===== config.mk =====
export PLATFORM = ihp-sg13g2
export DESIGN_NAME = nonrestoring_divider
export DESIGN_NICKNAME = d
export VERILOG_FILES = /design/src/rtl/core_pkg.sv /design/src/rtl/nonrestoring_divider.sv
export SDC_FILE = /design/constraint.sdc
export NUM_CORES = 1
export LEC_CHECK = 0
export ABC_AREA = 1
export BUFFER_PORTS_ARGS = -buffer_cell sg13g2_buf_2
export CAP_MARGIN = 5
export CORE_UTILIZATION = 36
export DETAILED_ROUTE_END_ITERATION = 12
export GPL_ROUTABILITY_DRIVEN = 0
export GPL_TIMING_DRIVEN = 1
export SYNTH_ARGS = -nofsm -noshare
export SYNTH_HDL_FRONTEND = slang
export SYNTH_SLANG_ARGS = --single-unit

===== constraint.sdc =====
create_clock -name clk_i -period 10.2 [get_ports clk_i]
set_input_delay 1.02 -clock clk_i [delete_from_list [all_inputs] [get_ports clk_i]]
set_output_delay 1.02 -clock clk_i [all_outputs]
set_load 0.01 [all_outputs]

===== src/rtl/core_pkg.sv =====
// Shared core package: datapath width, functional-unit status and the
// divider's state encoding.
package core_pkg;

  localparam int XLEN = 32;

  // Most negative two's complement value; the signed-overflow dividend.
  localparam logic [XLEN-1:0] MIN_INT = {1'b1, {(XLEN-1){1'b0}}};

  // Functional-unit status reported to the issue logic.
  typedef enum logic {
    FREE = 1'b0,
    BUSY = 1'b1
  } fu_state_e;

  // Divider control states.
  typedef enum logic [1:0] {
    IDLE   = 2'd0,
    DIVIDE = 2'd1,
    FIXUP  = 2'd2,
    DONE   = 2'd3
  } div_state_e;

endpackage


===== src/rtl/nonrestoring_divider.sv =====
// Iterative radix-2 non-restoring divider (DIV/DIVU/REM/REMU), one quotient
// bit per enabled cycle, with RISC-V divide-by-zero and overflow results.
//
// Handshake: a request is accepted on an enabled edge where start_i is high
// and fu_state_o is FREE; operands are captured on that edge only. Results
// appear on quotient_o/remainder_o together with a valid_o pulse (held
// through a stall in DONE) and stay put until the next accept.
module nonrestoring_divider
  import core_pkg::*;
(
  input  logic            clk_i,
  input  logic            rst_i,
  input  logic            clk_en_i,
  input  logic            start_i,
  input  logic            signed_i,
  input  logic [XLEN-1:0] dividend_i,
  input  logic [XLEN-1:0] divisor_i,
  output logic [XLEN-1:0] quotient_o,
  output logic [XLEN-1:0] remainder_o,
  output logic            valid_o,
  output fu_state_e       fu_state_o,
  output div_state_e      dbg_state_o
);

  localparam int CNT_W = $clog2(XLEN) + 1;
  localparam logic [CNT_W-1:0] LAST_ITER = CNT_W'(XLEN - 1);

  div_state_e state_q, state_d;

  // Partial remainder is one bit wider than the operands so that the
  // magnitude of MIN_INT (2^(XLEN-1)) and the signed intermediate both fit.
  logic [XLEN:0]    p_q;
  logic [XLEN-1:0]  q_q;         // dividend bits shifting out / quotient bits in
  logic [XLEN-1:0]  d_q;         // divisor magnitude
  logic [XLEN-1:0]  a_raw_q;     // raw dividend, remainder for divide-by-zero
  logic [CNT_W-1:0] cnt_q;
  logic             q_neg_q;
  logic             r_neg_q;
  logic             div0_q;
  logic             ovf_q;

  // Operand decode for the accept edge.
  logic            dd_neg, dv_neg;
  logic [XLEN-1:0] a_mag, b_mag;
  logic            div0_in, ovf_in;

  // Shared adder/subtractor.
  logic [XLEN:0] p_sh;
  logic [XLEN:0] add_a;
  logic          add_sub;
  logic [XLEN:0] add_res;

  // Sign-corrected results presented in FIXUP.
  logic [XLEN-1:0] r_mag;
  logic [XLEN-1:0] q_res;
  logic [XLEN-1:0] r_res;

  // Operand magnitudes, result signs and special-case detection at accept.
  always_comb begin
    dd_neg  = signed_i & dividend_i[XLEN-1];
    dv_neg  = signed_i & divisor_i[XLEN-1];
    a_mag   = dd_neg ? -dividend_i : dividend_i;
    b_mag   = dv_neg ? -divisor_i : divisor_i;
    div0_in = (divisor_i == '0);
    ovf_in  = signed_i & (dividend_i == MIN_INT) & (divisor_i == '1);
  end

  // One adder serves both the DIVIDE step and the FIXUP restore.
  always_comb begin
    p_sh = {p_q[XLEN-1:0], q_q[XLEN-1]};
    if (state_q == FIXUP) begin
      add_a   = p_q;
      add_sub = 1'b0;
    end else begin
      add_a   = p_sh;
      add_sub = ~p_q[XLEN];
    end
    add_res = add_sub ? (add_a - {1'b0, d_q}) : (add_a + {1'b0, d_q});
  end

  // Restore a negative final remainder, apply signs, then special overrides.
  always_comb begin
    r_mag = p_q[XLEN] ? add_res[XLEN-1:0] : p_q[XLEN-1:0];
    if (div0_q) begin
      q_res = '1;
      r_res = a_raw_q;
    end else if (ovf_q) begin
      q_res = MIN_INT;
      r_res = '0;
    end else begin
      q_res = q_neg_q ? -q_q : q_q;
      r_res = r_neg_q ? -r_mag : r_mag;
    end
  end

  // State register; reset wins over the clock enable.
  always_ff @(posedge clk_i) begin
    if (rst_i) begin
      state_q <= IDLE;
    end else if (clk_en_i) begin
      state_q <= state_d;
    end
  end

  // Next-state logic.
  always_comb begin
    state_d = state_q;
    case (state_q)
      IDLE:    if (start_i) state_d = (div0_in | ovf_in) ? FIXUP : DIVIDE;
      DIVIDE:  if (cnt_q == LAST_ITER) state_d = FIXUP;
      FIXUP:   state_d = DONE;
      DONE:    state_d = IDLE;
      default: state_d = IDLE;
    endcase
  end

  // Status outputs decoded from the current state.
  always_comb begin
    valid_o     = (state_q == DONE);
    fu_state_o  = (state_q == IDLE) ? FREE : BUSY;
    dbg_state_o = state_q;
  end

  // Datapath: operand capture, shift/add-subtract iterations, result register.
  always_ff @(posedge clk_i) begin
    if (rst_i) begin
      p_q         <= '0;
      q_q         <= '0;
      d_q         <= '0;
      a_raw_q     <= '0;
      cnt_q       <= '0;
      q_neg_q     <= 1'b0;
      r_neg_q     <= 1'b0;
      div0_q      <= 1'b0;
      ovf_q       <= 1'b0;
      quotient_o  <= '0;
      remainder_o <= '0;
    end else if (clk_en_i) begin
      case (state_q)
        IDLE: begin
          if (start_i) begin
            p_q     <= '0;
            q_q     <= a_mag;
            d_q     <= b_mag;
            a_raw_q <= dividend_i;
            cnt_q   <= '0;
            q_neg_q <= dd_neg ^ dv_neg;
            r_neg_q <= dd_neg;
            div0_q  <= div0_in;
            ovf_q   <= ovf_in;
          end
        end
        DIVIDE: begin
          p_q   <= add_res;
          q_q   <= {q_q[XLEN-2:0], ~add_res[XLEN]};
          cnt_q <= cnt_q + CNT_W'(1);
        end
        FIXUP: begin
          quotient_o  <= q_res;
          remainder_o <= r_res;
        end
        default: ;
      endcase
    end
  end

endmodule


## After elaboration in Yosys (flattened, before gate mapping)

Index checks and enable logic that the tools add are counted.

- Equality and inequality tests: 8
- Reductions and logical operators: 7
- Multiplexer cells: 23
- Add/sub/neg operators: 7
- Bitwise logic cells: 8

Operators by type and width:

| kind | count |
|---|---|
| $mux W32 | 10 |
| $neg A32 Y32 | 4 |
| $mux W33 | 3 |
| $pmux W33 S2 | 1 |
| $eq A32 B32 Y1 const B | 2 |
| $pmux W32 S2 | 1 |
| $add A33 B32 Y33 | 1 |
| $sub A33 B32 Y33 | 1 |
| $logic_not A32 Y1 | 1 |
| $pmux W6 S2 | 1 |
| $reduce_and A3 Y1 | 3 |
| $pmux W2 S4 | 1 |
| $add A6 B1 Y6 const B | 1 |
| $eq A6 B5 Y1 const B | 1 |
| $mux W2 | 3 |
| $mux W6 | 1 |
| $and A1 B1 Y1 | 4 |
| $eq A2 B2 Y1 const B | 2 |
| $ne A2 B2 Y1 const B | 2 |
| $eq A2 B1 Y1 const B | 1 |
| $logic_not A2 Y1 | 1 |
| $mux W1 | 2 |
| $not A1 Y1 | 2 |
| $reduce_and A2 Y1 | 1 |
| other kinds (3) | 3 |

- Flip-flop bits (word level): 205
- Output and inout bits: 68
- Input port bits: 69

## Depth between registers and ports, before layout

Gate-level depths: netlist of the first run.

- Depth after elaboration: 9
- Gate-level depth with buffers: 49
- Mapped depth without buffers: 46

## Worst setup path after synthesis of the first run

No wires, ideal clock.

- Kind: in2reg
- Start point: in dividend_i[2]
- End point: reg state_q[1] (netlist: dbg_state_o[1])
- Path buffers: 0
- Stages on the path: 35
- Library setup time: 0.126 ns
- Slack: 6.415 ns
- Required time: 10.074 ns
- Data arrival time: 3.659 ns
- Cells stage by stage: inv_1 nand3_1 nand2b_1 nor3_2 nand3_1 nand2b_1 nor2_1 inv_1 nor3_2 nand2_1 nor2_1 inv_1 nor2_1 inv_1 nor3_1 nand2_1 nor2_1 inv_1 nor2_1 inv_1 nor3_1 nand2_1 nor2_1 inv_1 nor2_1 inv_1 nor2_2 nand3_1 nor2_1 inv_1 nor4_2 nand3_1 nand3b_1 nand3_1 a21oi_1

- Longest elaborated chain between the ends: 7

Ends and longest elaborated chain:

| element | line | source |
|---|---|---|
| start: declaration | nonrestoring_divider.sv:16 | `input logic [XLEN-1:0] dividend_i,` |
| $eq A32 B32 Y1 | nonrestoring_divider.sv:65 | `ovf_in = signed_i & (dividend_i == MIN_INT) & (divisor_i == '1);` |
| $and A1 B1 Y1 (2 in series) | nonrestoring_divider.sv:65 |  |
| $or A1 B1 Y1 | nonrestoring_divider.sv:109 | `IDLE: if (start_i) state_d = (div0_in \| ovf_in) ? FIXUP : DIVIDE;` |
| $mux W2 (2 in series) | nonrestoring_divider.sv:109 |  |
| $pmux W2 S4 | nonrestoring_divider.sv:108 | `case (state_q)` |
| end signal: assignment | nonrestoring_divider.sv:101 | `state_q <= state_d;` |
| end: declaration | nonrestoring_divider.sv:28 | `div_state_e state_q, state_d;` |

Every way passes these cells. The select of a mux whose other input is x is not followed.
A chain may end at the register's enable or synchronous reset.

## Worst setup path in the final report of the first run

- Start point: reg state_q[0] (netlist: dbg_state_o[0])
- End point: reg remainder_o[31]

- Longest elaborated chain between the ends: 9
- Elaborated cells between the ends (all ways): 12
- Classes of those cells: 3 x add/sub; 1 x eq/ne; 7 x mux; 1 x reduce/logical

Ends and longest elaborated chain:

| element | line | source |
|---|---|---|
| $eq A2 B2 Y1 * | nonrestoring_divider.sv:71, nonrestoring_divider.sv:139 |  |
| $mux W33 | nonrestoring_divider.sv:71 | `if (state_q == FIXUP) begin` |
| $add A33 B32 Y33 / $sub A33 B32 Y33 (equally long branches) | nonrestoring_divider.sv:78 | `add_res = add_sub ? (add_a - {1'b0, d_q}) : (add_a + {1'b0, d_q});` |
| $mux W33 | nonrestoring_divider.sv:78 |  |
| $mux W32 | nonrestoring_divider.sv:83 | `r_mag = p_q[XLEN] ? add_res[XLEN-1:0] : p_q[XLEN-1:0];` |
| $neg A32 Y32 | nonrestoring_divider.sv:92 | `r_res = r_neg_q ? -r_mag : r_mag;` |
| $mux W32 | nonrestoring_divider.sv:92 |  |
| $mux W32 | nonrestoring_divider.sv:87 | `end else if (ovf_q) begin` |
| $mux W32 | nonrestoring_divider.sv:84 | `if (div0_q) begin` |
| end signal: assignment | nonrestoring_divider.sv:160 | `remainder_o <= r_res;` |
| end: declaration | nonrestoring_divider.sv:19 | `output logic [XLEN-1:0] remainder_o,` |

Every way passes the cells marked *; elsewhere a longest branch is shown, timed or not.

==> flow_metrics.tcl, run 1 <==
set metrics [dict create \
    drt_pass1_iterations 5 \
    crit_fanout 8 \
    cts.sinks 205 \
    cts_root_buffer "buf_8" \
    min_period_ps 4326 \
    cp.arrival_ps 4510 \
    worstSkewPairLatency_ps 310 \
    final_core_util_pct 42.11 \
    fmax_mhz 231.2 \
    syn_avg_cell_area_sq_um 12.92 \
    cts.clk_slew.worst_paths_ps 30 \
    place_area_sq_um 28540 \
    yosys-top-cells-count "nand2_1 (334), a21oi_1 (277), o21ai_1 (235), dfrbpq_1 (205), inv_1 (184)" \
    setup_tns_ps 0 \
    yosys.area.top_type "dfrbpq_1" \
    drv_slew 0 \
    crit_family "simple AND/OR/NAND/NOR gates" \
    yosysSeqAreaShare_pct 38.53 \
    synthCells 2017 \
    postCtsSetupBuffers 0 \
    rows 70 \
    wl_per_cell_um 23.90 \
    dp_hpwl_mm 47.47 \
    io_pins 137 \
    critPathBufInv 5 \
    synth-seq-cells 205 \
    via_per_inst 5.655 \
    worst_pin_slew_ps 554.5 \
    finalHoldViolations 0 \
    yosysMostFrequentCell "nand2_1" \
    critical-path-max-stage-delay_ps 320 \
    rsz0062_at_grt "false" \
    dieArea_sq_um 92460 \
    antenna_found_initial 0 \
    synth_top_area_share_pct 38.53 \
    crit_path_frequent_cell "nand2_2" \
    peakVddDrop_mv 1.888 \
    grt_pass1_wl_mm 89.16 \
    drv_cap 0 \
    slowest_stage "dfrbpq_1" \
    n_fill_cell 4563 \
    htreeDepth 2 \
    portBuffers 136 \
    area_growth_pct 14.92 \
    num_tap_cells 0 \
    yosysWarningCount 1 \
    slew-limit-headroom_pct 77.89 \
    reg2reg_from "dbg_state_o[0]$_SDFFE_PP0P_" \
    period_share_pct 42.41 \
    grt.total_usage_pct 7.920 \
    setup_viol 0 \
    n_antenna_cell 0 \
    route.detailed.drc 0 \
    cts_buffers 31 \
    initial_core_util_pct 36.65 \
    synth_area_leaders "dfrbpq_1 (39%), a21oi_1 (9.6%), nand2_1 (9.3%), o21ai_1 (8.2%), xnor2_1 (4.5%)" \
    wl_mm 57.22 \
    syn_area_sq_um 26060 \
    cts_tree "done" \
    critPathCaptureType "flip-flop" \
    finClkSkew_ps 11.78 \
    vias 13537 \
    hp-start "cnt_q[1]$_SDFFE_PP0P_" \
    crit_path_start_kind "flip-flop" \
    fin_area_sq_um 29950 \
    critPathLaunch "dbg_state_o[0]$_SDFFE_PP0P_" \
    cts_buffer_depth 3 \
    status "finished clean" \
    p_per_area_nw_per_um2 81.14 \
    hp-class "reg -> reg" \
    cp.required_ps 10380 \
    grt_start_max_net_pins 9 \
    synth_ff_type "dfrbpq_1" \
    fin_nets 2462 \
    drv_fanout 0 \
    ys_types 35 \
    p_leak_uw 2.682 \
    cts-hold-fix-buffers 0 \
    dieWidth_um 304.1 \
    crit_type "reg -> reg" \
    grt_overflow 0 \
    grt_pass1_vias 13751 \
    postRouteAntennaNets 0 \
    die_y_um 304.1 \
    drive_gt1_share_pct 11.07 \
    drt_iter0_markers 567 \
    core-area_sq_um 71120 \
    cts_resized 0 \
]
==> final timing paths <==
path         slack, ps                           end  depth (start not counted)
max               5870  remainder_o[31]$_SDFFE_PP0P_                         38
min                290         cnt_q[1]$_SDFFE_PP0P_                          2
max reg2reg       5870  remainder_o[31]$_SDFFE_PP0P_                         38
min reg2reg        290         cnt_q[1]$_SDFFE_PP0P_                          2
==> cells by family (layout without fill, tap and decap cells) <==
family	count (synthesis)	after routing	share of synthesized area [%]
compound gates	555	555	19.76
xor+xnor	115	115	6.405
buf+inv	346	519	9.433
flops	205	205	38.53
other cells	1	205	0.02785
simple gates	795	795	25.84
==> area by class of cell <==
class	instances	area (sq um)	area share (%)
inverters	201	1147	3.828
repair buffers	284	2308	7.705
flip-flops and latches	205	10040	33.53
clock buffers	34	1412	4.713
tie cells	205	1488	4.967
multi-input cells	1465	13560	45.26
==> tightest hold or removal path, cell delays in order, from the launching register on <==
cell      delay, ps
dfrbpq_1        170
a21oi_1          40
nor3_1           40
==> report_power, final <==
| group | total [uW] | switching [uW] | internal [uW] |
|---|---|---|---|
| combinational | 547 | 344 | 203 |
| clock | 689 | 247 | 439 |
| sequential | 1190 | 30.9 | 1160 |
| total | 2430 | 623 | 1810 |
==> sequential cells by signal, indices dropped and copies added, names as in the netlist <==
name,flops
cnt_q,6
dbg_state_o,2
r_neg_q,1
q_neg_q,1
d_q,32
quotient_o,32
div0_q,1
p_q,33
a_raw_q,32
remainder_o,32
ovf_q,1
q_q,32
==> per-layer routing <==
layer / wire, um / global-route usage, % / share of wire, % / vias to the layer above
Metal4: 800 / 0 / 1.4 / 0
Metal3: 26860 / 13.58 / 47 / 176
Metal5: 0 / 0 / 0 / -
Metal1: - / - / - / 7297
Metal2: 29560 / 18.55 / 52 / 6064
==> through the flow <==
step,power (uW),std cells,hold WS (ps),setup slack (ps)
2_1_floorplan,1617,2221,265.8,6415
3_3_place_gp,1733,2360,280.7,5857
3_5_place_dp,1746,2360,283.7,5753
4_1_cts,2432,2394,290.9,5923
5_1_grt,2535,2394,310.1,5467
6_report,2430,2394,287.0,5874
==> cells in the final DEF (no fill, tap or decap), drive strengths merged <==
cell type and n:
tiehi 205, nor2 160, nor2b 16, a21oi 280
nand2 363, and2 9, buf 318, a22oi 27
nand4 12, xnor2 81, nor3 24, o21ai 235
or2 2, nand2b 63, nand3b 35, nor4 3
xor2 34, inv 201, nand3 108, a221oi 2
a21o 11, dfrbpq 205
Note: power is estimated with default switching activity, not from simulation.
==> run 2: changes to the inputs <==
--- a/config.mk
+++ b/config.mk
@@ -5,7 +5,7 @@
 export SDC_FILE = /design/constraint.sdc
 export NUM_CORES = 1
 export LEC_CHECK = 0
-export ABC_AREA = 1
+export ABC_AREA = 0
 export BUFFER_PORTS_ARGS = -buffer_cell sg13g2_buf_2
 export CAP_MARGIN = 5
 export CORE_UTILIZATION = 36
==> constraint.sdc (replaced) <==
create_clock -name clk_i -period 3.8 [get_ports clk_i]
set_input_delay 0.38 -clock clk_i [delete_from_list [all_inputs] [get_ports clk_i]]
set_output_delay 0.38 -clock clk_i [all_outputs]
set_load 0.01 [all_outputs]
==> flow_metrics.tcl, run 2 <==
set metrics [dict create \
    slowest_stage "dfrbpq_1" \
    p_sw_share_pct 25.54 \
    htreeDepth 2 \
    vias 19038 \
    regMostFlops "p_q" \
    clkPwrFrac_pct 30.0 \
    drv_slew 0 \
    core-area_sq_um 90160 \
    switchingPower_uw 1678 \
    grt_start_max_net_pins 9 \
    num_tap_cells 0 \
    final_common_cell "nor2_1" \
    cts.sinks 205 \
    sequentialPowerShare_pct 47.2 \
    antenna_found_initial 0 \
    yosys.area.top_type "dfrbpq_1" \
    crit_path_frequent_cell "buf_1" \
    wl_mm 85.27 \
    drt_pass1_iterations 5 \
    combPwrFrac_pct 22.8 \
    syn_avg_cell_area_sq_um 12.78 \
    dp_hpwl_mm 70.64 \
    fmax_mhz 275.3 \
    initial_core_util_pct 36.54 \
    finalHoldViolations 0 \
    wl_per_cell_um 29.16 \
    synth_top_area_share_pct 30.49 \
    drt_iter0_markers 1462 \
    final_cell_mix "nor2_1 (303), buf_1 (274), nand2_1 (254)" \
    min_period_ps 3633 \
    yosysSeqAreaShare_pct 30.49 \
    synth-seq-cells 205 \
    area_growth_pct 11.24 \
    wl_metal2_mm 42.59 \
    p_int_uw 4888 \
    drv_fanout 0 \
    cts.clk_slew.worst_paths_ps 30 \
    wl_metal3_mm 36.76 \
    dp_slack_ps 1.792 \
    synthCells 2577 \
    drv_cap 0 \
    largest_register_ffs 33 \
    crit_path_start_kind "flip-flop" \
    yosys-top-cells-count "nor2_1 (304), buf_1 (259), nand2_1 (255), o21ai_1 (229), dfrbpq_1 (205)" \
    hp-class "in -> reg" \
    r2r_cells 24 \
    cp.required_ps 3930 \
    route.metal4.wl_mm 5.834 \
    slew-limit-headroom_pct 82.44 \
    grt_use_metal4_pct 0.6344 \
    yosysMostFrequentCell "nor2_1" \
    r2r_slack_ps 170 \
    cts-hold-fix-buffers 0 \
    gr-usage-metal2_pct 23.23 \
    dieArea_sq_um 113900 \
    critPathCaptureType "flip-flop" \
    finClkSkew_ps 15.49 \
    grt.metal3_usage_pct 14.74 \
    grt_pass1_vias 18216 \
    multi_input_area_sq_um 19350 \
    critical-path-max-stage-delay_ps 220 \
    via_per_inst 6.511 \
    critPathLaunch "dbg_state_o[0]$_SDFFE_PP0P_" \
    io_pins 137 \
    crit_type "reg -> reg" \
    crit_fanout 8 \
    cts_buffers 31 \
    grt_pass1_wl_mm 128.0 \
    portBuffers 136 \
    fin_hold_ws_ps 287.7 \
    r2r_end "remainder_o[27]$_SDFFE_PP0P_" \
    die_y_um 337.5 \
    postRouteAntennaNets 0 \
    ff_latch_area_sq_um 10040 \
    worst_pin_slew_ps 440.3 \
    ys_types 38 \
    rows 79 \
    crit_chain "nand2b_1 > buf_4 > buf_2 > buf_2 > buf_1 > nand2_1 > and2_1 > xnor2_1 > a221oi_1 > a21o_1 > and2_2 > nand4_1 > buf_1 > nand3b_1 > buf_1 > a21oi_1 > mux2_1 > nand4_1 > nor4_2 > buf_1 > a21oi_1 > xnor2_1 > a221oi_1 > nor2_1" \
    p_per_area_nw_per_um2 179.3 \
    peakVddDrop_mv 8.114 \
    endpoint "remainder_o[27]$_SDFFE_PP0P_" \
    cts_buffer_depth 3 \
    period_share_pct 95.60 \
    grt_overflow 0 \
    p_leak_uw 3.478 \
    status "finished clean" \
    setup_viol 0 \
    dieWidth_um 337.5 \
    drive_gt1_share_pct 8.345 \
    cts_tree "done" \
    setup_tns_ps 0 \
    route.detailed.drc 0 \
    yosysWarningCount 1 \
    setup_slack_ps 167.1 \
    synth_area_leaders "dfrbpq_1 (30%), nor2_1 (6.7%), xnor2_1 (6.6%), o21ai_1 (6.3%), buf_1 (5.7%)" \
    cp.arrival_ps 3760 \
    n_fill_cell 5820 \
    grt.total_usage_pct 9.444 \
    syn_area_sq_um 32940 \
    busiest_layer "Metal2" \
    worstSkewPairLatency_ps 270 \
    synth_ff_type "dfrbpq_1" \
    reg2reg_from "dbg_state_o[0]$_SDFFE_PP0P_" \
    fin_nets 2992 \
    rsz0062_at_grt "true" \
    n_antenna_cell 0 \
    cts_root_buffer "buf_16" \
]
run 2: cell families after synthesis:
logic type,after synthesis,synth area share [%]
and+or+nand+nor,1071,28.40
AOI/OAI and AO/OA,614,19.23
buffers and inverters,445,10.86
xor gates and xnor gates,207,9.122
DFF,205,30.49
muxes,34,1.873
other,1,0.02203
run 2: how the worst min path moves through the flow:
stage | start | slack, ps | endpoint | cells past startpoint
after floorplan | a_raw_q[27]$_SDFFE_PP0P_ | 280 | a_raw_q[27]$_SDFFE_PP0P_ | 2
after detailed placement | a_raw_q[3]$_SDFFE_PP0P_ | 300 | a_raw_q[3]$_SDFFE_PP0P_ | 2
final | rst_i | 290 | quotient_o[0]$_SDFFE_PP0P_ | 2
after global placement | a_raw_q[0]$_SDFFE_PP0P_ | 290 | a_raw_q[0]$_SDFFE_PP0P_ | 2
after global routing | rst_i | 250 | quotient_o[0]$_SDFFE_PP0P_ | 2
after CTS | rst_i | 250 | quotient_o[0]$_SDFFE_PP0P_ | 2
run 2: cell type report:
type,instances,share of cell area (%)
Sequential cell,205,27.41
Multi-Input combinational cell,1926,52.82
Inverter,105,1.560
Clock buffer,34,4.149
Tie cell,205,4.060
Timing Repair Buffer,449,10.01
run 2: metrics by stage:
step	util (%)	cells	instance area, sq um	power [uW]
after floorplan	-	2781	34420	4222
after global placement	38.44	2843	34660	4482
after detailed placement	38.44	2843	34660	4510
after CTS	40.14	2878	36190	6474
after global routing	40.64	2924	36640	6806
final	40.64	2924	36640	6570
run 2: power by group through the flow:
| stage | clock, uW | sequential (uW) | combinational [uW] |
|---|---|---|---|
| global route | 2060 | 3110 | 1630 |
| finish | 1970 | 3100 | 1500 |
| floorplan | 0 | 3080 | 1150 |
| detailed placement | 0 | 3120 | 1390 |
| global placement | 0 | 3120 | 1360 |
| CTS | 1980 | 3100 | 1390 |
run 2: repair_timing:
action | 4_1_cts | 5_1_grt
gates cloned | 0 | 0
endpoints found under the setup margin | 1 | 12
setup buffers | 1 | 46
gates resized for setup | 0 | 9
pin swaps | 1 | 29
hold endpoints to repair | 0 | 0
run 2: routing by layer:
metal   vias to the layer above  part of all wire (%)
Metal2                     8798                    50
Metal1                     9412                     -
Metal3                      820                    43
Metal4                        8                   6.8
Metal5                        -                 0.091
run 2: critical path: cells and delay by family (launching register included):
family	cells	cell delay (ps)
AND/OR/NAND/NOR	9	1250
AO/OA/AOI/OAI	5	670
buffers and inverters	7	1000
XOR/XNOR	2	220
flip-flops	1	220
multiplexers	1	160
==> run 3: changes to the inputs <==
==> constraint.sdc (replaced) <==
create_clock -name clk_i -period 4.5 [get_ports clk_i]
set_input_delay 0.45 -clock clk_i [delete_from_list [all_inputs] [get_ports clk_i]]
set_output_delay 0.45 -clock clk_i [all_outputs]
set_load 0.01 [all_outputs]
==> flow_metrics.tcl, run 3 (synthesis results as in run 2) <==
set metrics [dict create \
    rsz0062_at_grt "false" \
    grt.total_usage_pct 9.342 \
    place_inst 2799 \
    postRouteAntennaNets 0 \
    status "finished clean" \
    initial_core_util_pct 36.54 \
    p_per_area_nw_per_um2 152.4 \
    via_per_inst 6.579 \
    fmax_mhz 241.5 \
    drv_fanout 0 \
    cts_buffer_depth 3 \
    final_common_cell "nor2_1" \
    grt_pass1_vias 18030 \
    route.metal4.wl_mm 5.330 \
    portBuffers 136 \
    final_core_util_pct 39.80 \
    crit_fanout 8 \
    place_area_sq_um 34270 \
    wl_metal2_mm 40.82 \
    worstSkewPairLatency_ps 270 \
    route.detailed.drc 0 \
    cts-hold-fix-buffers 0 \
    drt_iter0_markers 1371 \
    finClkSkew_ps 15.49 \
    worst_pin_slew_ps 603.8 \
    n_fill_cell 5849 \
    area_growth_pct 8.934 \
    final_cell_mix "nor2_1 (304), nand2_1 (255), o21ai_1 (229)" \
    wl_metal3_mm 36.79 \
    grt_start_max_net_pins 9 \
    largest_register_ffs 33 \
    fin_nets 2912 \
    dieWidth_um 337.5 \
    fin_cells 2844 \
    cts_root_buffer "buf_16" \
    cts.clk_slew.worst_paths_ps 30 \
    vias 18711 \
    io_pins 137 \
    regMostFlops "p_q" \
    crit_type "reg -> reg" \
    dp_hpwl_mm 69.43 \
    n_antenna_cell 0 \
    ff_latch_area_sq_um 10040 \
    num_tap_cells 0 \
    cts_buffers 31 \
    wl_per_cell_um 29.29 \
    setup_tns_ps 0 \
    period_share_pct 92.03 \
    critPathCaptureType "flip-flop" \
    grt_overflow 0 \
    drv_slew 0 \
    grt_pass1_wl_mm 125.7 \
    antenna_found_initial 0 \
    crit_path_start_kind "flip-flop" \
    core-area_sq_um 90160 \
    wl_mm 83.29 \
    multi_input_area_sq_um 19320 \
    dieArea_sq_um 113900 \
    drv_cap 0 \
    rows 79 \
    slew-limit-headroom_pct 75.92 \
    die_y_um 337.5 \
    cp.required_ps 4630 \
    drt_pass1_iterations 5 \
    r2r_slack_ps 360 \
    cp.arrival_ps 4270 \
    htreeDepth 2 \
    p_leak_uw 3.516 \
    cts_tree "done" \
    finalHoldViolations 0 \
    setup_viol 0 \
    drive_gt1_share_pct 7.243 \
    cts.sinks 205 \
    hp-class "reg -> reg" \
    min_period_ps 4141 \
    total_power_uw 5469 \
    fin_area_sq_um 35880 \
    peakVddDrop_mv 3.803 \
]
==> run 3: cell types whose count changed in the layout (fill, tap and decap cells not counted), sizes merged <==
cell,before,now
buf,483,403
==> run 3: path summary, 6_finish.rpt <==
path,to,cells past startpoint,startpoint
worst max-delay path,remainder_o[30]$_SDFFE_PP0P_,21,dbg_state_o[1]$_SDFFE_PP0P_
worst min-delay path,a_raw_q[29]$_SDFFE_PP0P_,2,a_raw_q[29]$_SDFFE_PP0P_
worst max register to register,remainder_o[30]$_SDFFE_PP0P_,21,dbg_state_o[1]$_SDFFE_PP0P_
worst min register to register,a_raw_q[29]$_SDFFE_PP0P_,2,a_raw_q[29]$_SDFFE_PP0P_
==> run 3: per-layer routing <==
layer / track usage [%] / share of wire [%] / up-vias
Metal4: 0.3005 / 6.4 / 8
Metal3: 14.83 / 44 / 816
Metal5: 0.1513 / 0.43 / -
Metal2: 22.81 / 49 / 8645
Metal1: - / - / 9242
==> run 3: through the flow <==
stage	hold WS [ps]	setup slack [ps]
2_1_floorplan	276.4	1294
3_3_place_gp	287.6	378.1
3_5_place_dp	294.0	268.3
4_1_cts	301.4	253.4
5_1_grt	316.0	19.42
6_report	300.6	358.7
==> run 3: area by class of cell <==
class | instances | share of cell area, %
Multi-Input combinational cell | 1926 | 53.85
Sequential cell | 205 | 27.99
Timing Repair Buffer | 369 | 8.186
Clock buffer | 34 | 4.237
Tie cell | 205 | 4.146
Inverter | 105 | 1.593
==> run 3: power breakdown <==
| group | internal [uW] | switching, uW |
|---|---|---|
| clock network | 1080 | 576 |
| registers | 2560 | 59.1 |
| logic | 434 | 752 |
==> run 3: what timing repair did <==
| item | CTS | global route |
|---|---|---|
| gates resized for setup | 0 | 1 |
| setup buffers | 0 | 11 |
| setup endpoints to repair | 0 | 9 |
==> run 3: worst max-delay path: stages (launching register included) <==
cell and delay, ps:
dfrbpq_1 230, nor2b_1 250, buf_1 220, buf_1 230
or3_1 130, a21oi_1 70, nor4_2 240, nand3_1 280
and2_1 190, nand3_1 130, buf_1 180, a221oi_1 110
or4_1 260, o21ai_1 180, and4_1 230, nand4_1 300
nor4_2 190, buf_2 140, nand3_1 120, a221oi_1 160
o21ai_1 110, a21oi_2 60
